`src/rtl/dmac_pkg.sv`:
```
// Shared defaults and helpers for the DMA channel arbiter.
// Kept tiny so every DMAC block can import it without pulling in logic.
package dmac_pkg;

  localparam int DMAC_NCH   = 4;
  localparam int DMAC_DW    = 32;
  localparam int DMAC_DEPTH = 16;
  localparam int DMAC_CHW   = 4;

  // Ceiling log2; used for pointer widths (DEPTH is a power of two).
  function automatic int log2c(input int n);
    int r;
    r = 0;
    for (int i = 0; i < 31; i++)
      if ((1 << i) < n) r = i + 1;
    return r;
  endfunction

endpackage

```
`src/rtl/dmac_fifo_p.sv`:
```
// Per-channel FIFO with synchronous flush, occupancy count and sticky overflow.
// A write to a full FIFO is accepted only if the head is popped in the same cycle.
module dmac_fifo_p
  import dmac_pkg::*;
#(
  parameter  int DW    = DMAC_DW,
  parameter  int DEPTH = DMAC_DEPTH,
  localparam int AW    = log2c(DEPTH)
) (
  input  logic          clk,
  input  logic          rst,
  input  logic          clr,
  input  logic          wr,
  input  logic [DW-1:0] wdata,
  input  logic          rd,
  output logic [DW-1:0] rdata,
  output logic          full,
  output logic          empty,
  output logic [AW:0]   level,
  output logic          ovf
);

  localparam logic [AW:0] FULL_LVL = (AW+1)'(DEPTH);

  logic [DW-1:0] r_mem [DEPTH];
  logic [AW-1:0] r_wptr;
  logic [AW-1:0] r_rptr;
  logic [AW:0]   r_level;
  logic          r_ovf;
  logic          w_pop;
  logic          w_push;

  assign empty = (r_level == '0);
  assign full  = (r_level == FULL_LVL);
  assign level = r_level;
  assign ovf   = r_ovf;
  assign rdata = r_mem[r_rptr];

  // A flush wins over both ports; a pop frees the slot a full-FIFO write needs.
  assign w_pop  = rd && !clr && !empty;
  assign w_push = wr && !clr && (!full || w_pop);

  always_ff @(posedge clk or negedge rst) begin
    if (!rst) begin
      r_wptr  <= '0;
      r_rptr  <= '0;
      r_level <= '0;
      r_ovf   <= 1'b0;
    end else if (clr) begin
      r_wptr  <= '0;
      r_rptr  <= '0;
      r_level <= '0;
      r_ovf   <= 1'b0;
    end else begin
      if (w_push) r_wptr <= r_wptr + 1'b1;
      if (w_pop)  r_rptr <= r_rptr + 1'b1;
      case ({w_push, w_pop})
        2'b10:   r_level <= r_level + 1'b1;
        2'b01:   r_level <= r_level - 1'b1;
        default: r_level <= r_level;
      endcase
      if (wr && !w_push) r_ovf <= 1'b1;
    end
  end

  // Storage has no reset: contents are meaningless while level is 0.
  always_ff @(posedge clk) begin
    if (w_push) r_mem[r_wptr] <= wdata;
  end

endmodule

```
`src/rtl/dmac_chan_arb.sv`:
```
// NCH channel FIFOs drained round-robin into a single ready/valid output register.
// Arbiter and output register live here; storage is in dmac_fifo_p.
module dmac_chan_arb
  import dmac_pkg::*;
#(
  parameter  int NCH   = DMAC_NCH,
  parameter  int DW    = DMAC_DW,
  parameter  int DEPTH = DMAC_DEPTH,
  localparam int AW    = log2c(DEPTH)
) (
  input  logic                  clk,
  input  logic                  rst,
  input  logic [NCH-1:0]        clr,
  input  logic [NCH-1:0]        wr,
  input  logic [NCH*DW-1:0]     wdata,
  output logic [NCH-1:0]        full,
  output logic [NCH-1:0]        empty,
  output logic [NCH*(AW+1)-1:0] level,
  output logic [NCH-1:0]        ovf,
  output logic                  out_valid,
  input  logic                  out_ready,
  output logic [DW-1:0]         out_data,
  output logic [3:0]            out_chan
);

  logic [NCH-1:0][DW-1:0] w_head;
  logic [NCH-1:0]         w_pop;
  logic [NCH-1:0]         w_elig;
  logic [NCH-1:0]         w_hi_oh;
  logic [NCH-1:0]         w_lo_oh;
  logic [NCH-1:0]         w_gnt_oh;
  logic                   w_hi_vld;
  logic                   w_gnt_vld;
  logic [3:0]             w_gnt;
  logic [DW-1:0]          w_sel_data;
  logic                   w_load_en;

  logic                   r_out_valid;
  logic [DW-1:0]          r_out_data;
  logic [3:0]             r_out_chan;
  logic [3:0]             r_last;

  for (genvar g = 0; g < NCH; g++) begin : g_ch
    dmac_fifo_p #(
      .DW    (DW),
      .DEPTH (DEPTH)
    ) u_fifo (
      .clk   (clk),
      .rst   (rst),
      .clr   (clr[g]),
      .wr    (wr[g]),
      .wdata (wdata[g*DW +: DW]),
      .rd    (w_pop[g]),
      .rdata (w_head[g]),
      .full  (full[g]),
      .empty (empty[g]),
      .level (level[g*(AW+1) +: AW+1]),
      .ovf   (ovf[g])
    );
  end

  assign w_load_en = !r_out_valid || out_ready;
  // Empty is registered state, so a same-cycle write never makes a channel eligible.
  assign w_elig    = ~empty & ~clr;
  assign w_pop     = w_load_en ? w_gnt_oh : '0;

  // Round-robin: first eligible above last grant, else wrap to lowest eligible.
  always_comb begin
    w_hi_oh   = '0;
    w_lo_oh   = '0;
    w_hi_vld  = 1'b0;
    w_gnt_vld = 1'b0;
    for (int i = 0; i < NCH; i++) begin
      if (w_elig[i] && !w_gnt_vld) begin
        w_lo_oh[i] = 1'b1;
        w_gnt_vld  = 1'b1;
      end
      if (w_elig[i] && (4'(i) > r_last) && !w_hi_vld) begin
        w_hi_oh[i] = 1'b1;
        w_hi_vld   = 1'b1;
      end
    end
    w_gnt_oh = w_hi_vld ? w_hi_oh : w_lo_oh;
  end

  always_comb begin
    w_gnt      = '0;
    w_sel_data = '0;
    for (int i = 0; i < NCH; i++) begin
      if (w_gnt_oh[i]) begin
        w_gnt      = w_gnt | 4'(i);
        w_sel_data = w_sel_data | w_head[i];
      end
    end
  end

  // Output register is independent of the FIFOs: a flush never touches it.
  always_ff @(posedge clk or negedge rst) begin
    if (!rst) begin
      r_out_valid <= 1'b0;
      r_out_data  <= '0;
      r_out_chan  <= '0;
      r_last      <= 4'(NCH-1);
    end else if (w_load_en) begin
      r_out_valid <= w_gnt_vld;
      if (w_gnt_vld) begin
        r_out_data <= w_sel_data;
        r_out_chan <= w_gnt;
        r_last     <= w_gnt;
      end
    end
  end

  assign out_valid = r_out_valid;
  assign out_data  = r_out_data;
  assign out_chan  = r_out_chan;

endmodule

```
`config.mk`:
```
export PLATFORM = asap7
export DESIGN_NAME = dmac_chan_arb
export DESIGN_NICKNAME = d
export VERILOG_FILES = /design/src/rtl/dmac_pkg.sv /design/src/rtl/dmac_fifo_p.sv /design/src/rtl/dmac_chan_arb.sv
export SDC_FILE = /design/constraint.sdc
export NUM_CORES = 2
export LEC_CHECK = 0
export BUFFER_PORTS_ARGS = -buffer_cell BUFx2_ASAP7_75t_R
export CORE_MARGIN = 1
export CORE_UTILIZATION = 40
export CORNER = TC
export DETAILED_ROUTE_END_ITERATION = 16
export GPL_ROUTABILITY_DRIVEN = 0
export GPL_TIMING_DRIVEN = 1
export PLACE_DENSITY = 0.59
export SLEW_MARGIN = 20
export SYNTH_ARGS = -nofsm -noshare
export SYNTH_HDL_FRONTEND = slang
export SYNTH_SLANG_ARGS = --single-unit
```
`constraint.sdc`:
```
# times in ps, capacitances in fF
create_clock -name clk -period 780 [get_ports clk]
set_input_delay 156 -clock clk [delete_from_list [all_inputs] [get_ports clk]]
set_output_delay 156 -clock clk [all_outputs]
set_load 2 [all_outputs]
```
==> results.py <==
metrics = {
    "drt": {
        "wl_per_cell_um": 2.95,
        "wirelength_mm": 35.8,
        "drc": 0,
        "ant_nets": 0,
        "vias": 98900,
        "first_pass_iters": 4,
        "dr.first_iter.drc_count": 2345,
        "vias_per_cell": 8.15,
    },
    "synth": {
        "synthSimpleGateAreaFrac_pct": 24.6,
        "ys_types": 44,
        "ys_warn_count": 1,
        "ys_seq_area_share_pct": 43.0,
        "yosys_register_bits": 2141,
        "synth_top_area_share_pct": 40.6,
        "netlist_area_mm2": 0.00147,
        "syn_inst": 11800,
        "async_flop_share_pct": 4.34,
        "synth_area_leaders": "DFFHQNx1 (41%), AO21x1 (12%), NOR2x1 (11%)",
        "synth_xor_area_share_pct": 0.262,
        "synth_compound_area_share_pct": 22.4,
        "synth_comb_area_leader": "simple AND/OR/NAND/NOR gates",
        "synth_area_per_cell_um2": 0.124,
        "synth_top_area_cell": "DFFHQNx1",
        "synth_adder_area_share_pct": 0.111,
        "synth_top_flop_cell": "DFFHQNx1",
    },
    "pwr": {
        "powerDensity_mw_per_mm2": 6960,
        "p_leak_nw": 1420,
        "irDropWorstVdd_v": 0.00291,
        "power_w": 0.0105,
    },
    "global_route": {
        "grtUsageTotal_pct": 10.6,
        "grt_pass1_vias": 86000,
        "busiest_layer": "M2",
        "grt_max_degree": 186,
        "use_m3_pct": 21.7,
        "global_route.usage.m4_pct": 2.93,
        "grt_pass1_wl_mm": 51.7,
        "m2_usage_pct": 24.9,
        "grt_remaining_overflow": 0,
    },
    "floorplanning": {
        "chipHeight_um": 62.6,
        "initial_utilization_pct": 40.1,
        "ios": 208,
        "core_area_mm2": 0.00366,
        "die_area_mm2": 0.00392,
        "die_w_um": 62.6,
        "placementRows": 224,
    },
    "timing": {
        "final-setup-viol-count": 0,
        "tightest_slew_ps": 381,
        "setup_slack_ps": 179,
        "hold_viol": 0,
        "post-route-min-period_ps": 601,
        "slew_headroom_pct": -19.0,
        "fmax_mhz": 1660,
        "fin_worst_skew_ps": 18.5,
        "fin_crit_sh_pct": 77.0,
        "grt_setup_unrepaired": "no",
        "drv_slew": 63,
        "setup_tns_ps": 0,
    },
    "setup_path": {
        "r2r_start": "g_ch[2].u_fifo.r_rptr[1]$_DFFE_PN0P_",
        "critPathCapture": "out_data[11]$_DFFE_PN0P_",
        "crit_fanout": 84,
        "path_common_cell": "OA21x2",
        "critPathSlowestCell": "BUFx3",
        "cp_cell_sequence": "BUFx10 -> BUFx24 -> BUFx3 -> OA211x2 -> OR3x1 -> AND3x1 -> OA21x2 -> OR4x1 -> OA21x2",
        "r2r_cells": 9,
        "cp-start-kind": "flip-flop",
        "required_ps": 897,
        "r2r_setup_slack_ps": 179,
        "worstSetupStartpoint": "g_ch[2].u_fifo.r_rptr[1]$_DFFE_PN0P_",
        "crit_type": "reg -> reg",
        "cpPeakStageDelay_ps": 104,
        "end_kind": "flip-flop",
        "rr_endpoint": "out_data[11]$_DFFE_PN0P_",
        "cp_data_arrival_time_ps": 718,
    },
    "cts": {
        "cts_hold_buffers": 0,
        "cts_tree": "done",
        "ctsHtreeMaxLevel": 3,
        "clk_path_buf_depth": 4,
        "numClockSinks": 2141,
        "clkLatencyLatePin_ps": 134,
        "postCtsSetupBuffers": 0,
        "cts_buffers": 119,
        "clk_pin_slew_ps": 17,
        "root_buffer": "BUFx16f",
        "cts_resized": 0,
    },
    "cells_and_area": {
        "fin_area_mm2": 0.00151,
        "num-nets-final": 11500,
        "layout-area-overhead-vs-synth_pct": 2.67,
        "drive_gt1_share_pct": 18.1,
        "diodes": 0,
    },
    "outcome": {
        "failed_checks": "max-slew violations",
        "status": "complete, but fails checks",
    },
    "place": {
        "dpl_worst_slack_ps": 144,
        "place_area_mm2": 0.00144,
        "io_buffers": 205,
        "dpl.hpwl_mm": 21.5,
    },
    "worst_hold_path": {
        "hold_path_class": "in -> async",
    },
    "flow_run": {
        "maxCapViolCount": 0,
    },
}
[through the flow]
| stage | utilization, % | hold WS, ps | std cells |
|---|---|---|---|
| 2_1_floorplan | - | 54.9 | 11900 |
| 3_3_place_gp | 39.2 | 61.6 | 11900 |
| 3_5_place_dp | 39.2 | 61.6 | 11900 |
| 4_1_cts | 41.0 | 20.9 | 12100 |
| 5_1_grt | 41.2 | 39.5 | 12100 |
| 6_report | 41.2 | 50.8 | 12100 |
[logic make-up after synthesis]
logic type / after synthesis
buffers and inverters: 2199
AO/OA/AOI/OAI: 3356
adder cells (fa/ha/maj): 8
AND/OR/NAND/NOR: 4098
other: 2
flip-flops: 2141
XOR/XNOR: 24
[Yosys cell counts, types with 82 or more instances]
library cell	instances
OA211x2	1032
AO21x1	1979
NAND2x1	1164
AND2x2	82
BUFx3	166
DFFASRHQNx1	93
OR3x1	527
INVx1	1132
NOR2x1	1913
BUFx2	768
DFFHQNx1	2048
OA21x2	299
AND3x1	300
[power by group]
| group | leakage [nW] | switching [W] | internal [W] | total [W] |
|---|---|---|---|---|
| combinational | 856 | 0.00146 | 0.00157 | 0.00303 |
| clock | 103 | 0.00120 | 0.00179 | 0.00298 |
| sequential | 460 | 0.000396 | 0.00410 | 0.00450 |
[worst max-delay path, delay by kind of cell, from the launching register on]
kind | cells | cell delay [ps]
compound gates | 3 | 137
buf+inv | 3 | 189
flops | 1 | 70
simple gates | 3 | 91
[layer usage]
layer  vias to the layer above  routed length [um]
M7                           -                   6
M6                           2                   0
M5                           4                 948
M4                         422                3590
M3                        4986               17100
M2                       55700               14200
M1                       37800                   -
[worst min-delay path by stage]
stage	start	to	slack (ps)	depth (start not counted)
2_1_floorplan	out_chan[1]$_DFFE_PN0P_	out_chan[1]$_DFFE_PN0P_	55	1
3_3_place_gp	g_ch[3].u_fifo.level[0]$_DFFE_PN0P_	g_ch[3].u_fifo.level[0]$_DFFE_PN0P_	62	1
3_5_place_dp	g_ch[3].u_fifo.level[1]$_DFFE_PN0P_	g_ch[3].u_fifo.level[1]$_DFFE_PN0P_	62	1
4_1_cts	rst	out_data[25]$_DFFE_PN0P_	21	1
5_1_grt	rst	g_ch[1].u_fifo.r_wptr[3]$_DFFE_PN0P_	40	1
6_report	rst	g_ch[1].u_fifo.r_rptr[0]$_DFFE_PN0P_	51	1
[area by class of cell]
type | count | area (um2)
inverters | 1135 | 49.9
clock buffers | 178 | 62.0
fillers | 17000 | 2150
repair buffers | 385 | 40.8
well taps | 674 | 19.7
flip-flops and latches | 2141 | 632
tie cells | 95 | 4.16
clock inverters | 36 | 3.89
multi-input cells | 7486 | 697
[sequential cells by signal (all words and copies together), names as in the netlist]
signal and cells:
out_chan 2, g_ch.u_fifo.ovf 4, out_data 32, g_ch.u_fifo.r_rptr 16, out_valid 1, g_ch.u_fifo.level 20
r_last 2, g_ch.u_fifo.r_mem 2048, g_ch.u_fifo.r_wptr 16
[layout by cell type, fill, tap and decap left out, types with 93 or more instances in the layout]
master       instances
OA211x2           1032
INVx1             1120
BUFx2              223
NAND2x1           1164
BUFx3               98
OA21x2             299
BUFx24             133
AO21x1            1979
AND3x1             300
DFFHQNx1          2048
OR3x1              527
DFFASRHQNx1         93
NOR2x1            1913
TIEHIx1             93
No activity file was read; power rests on OpenSTA's default activity.
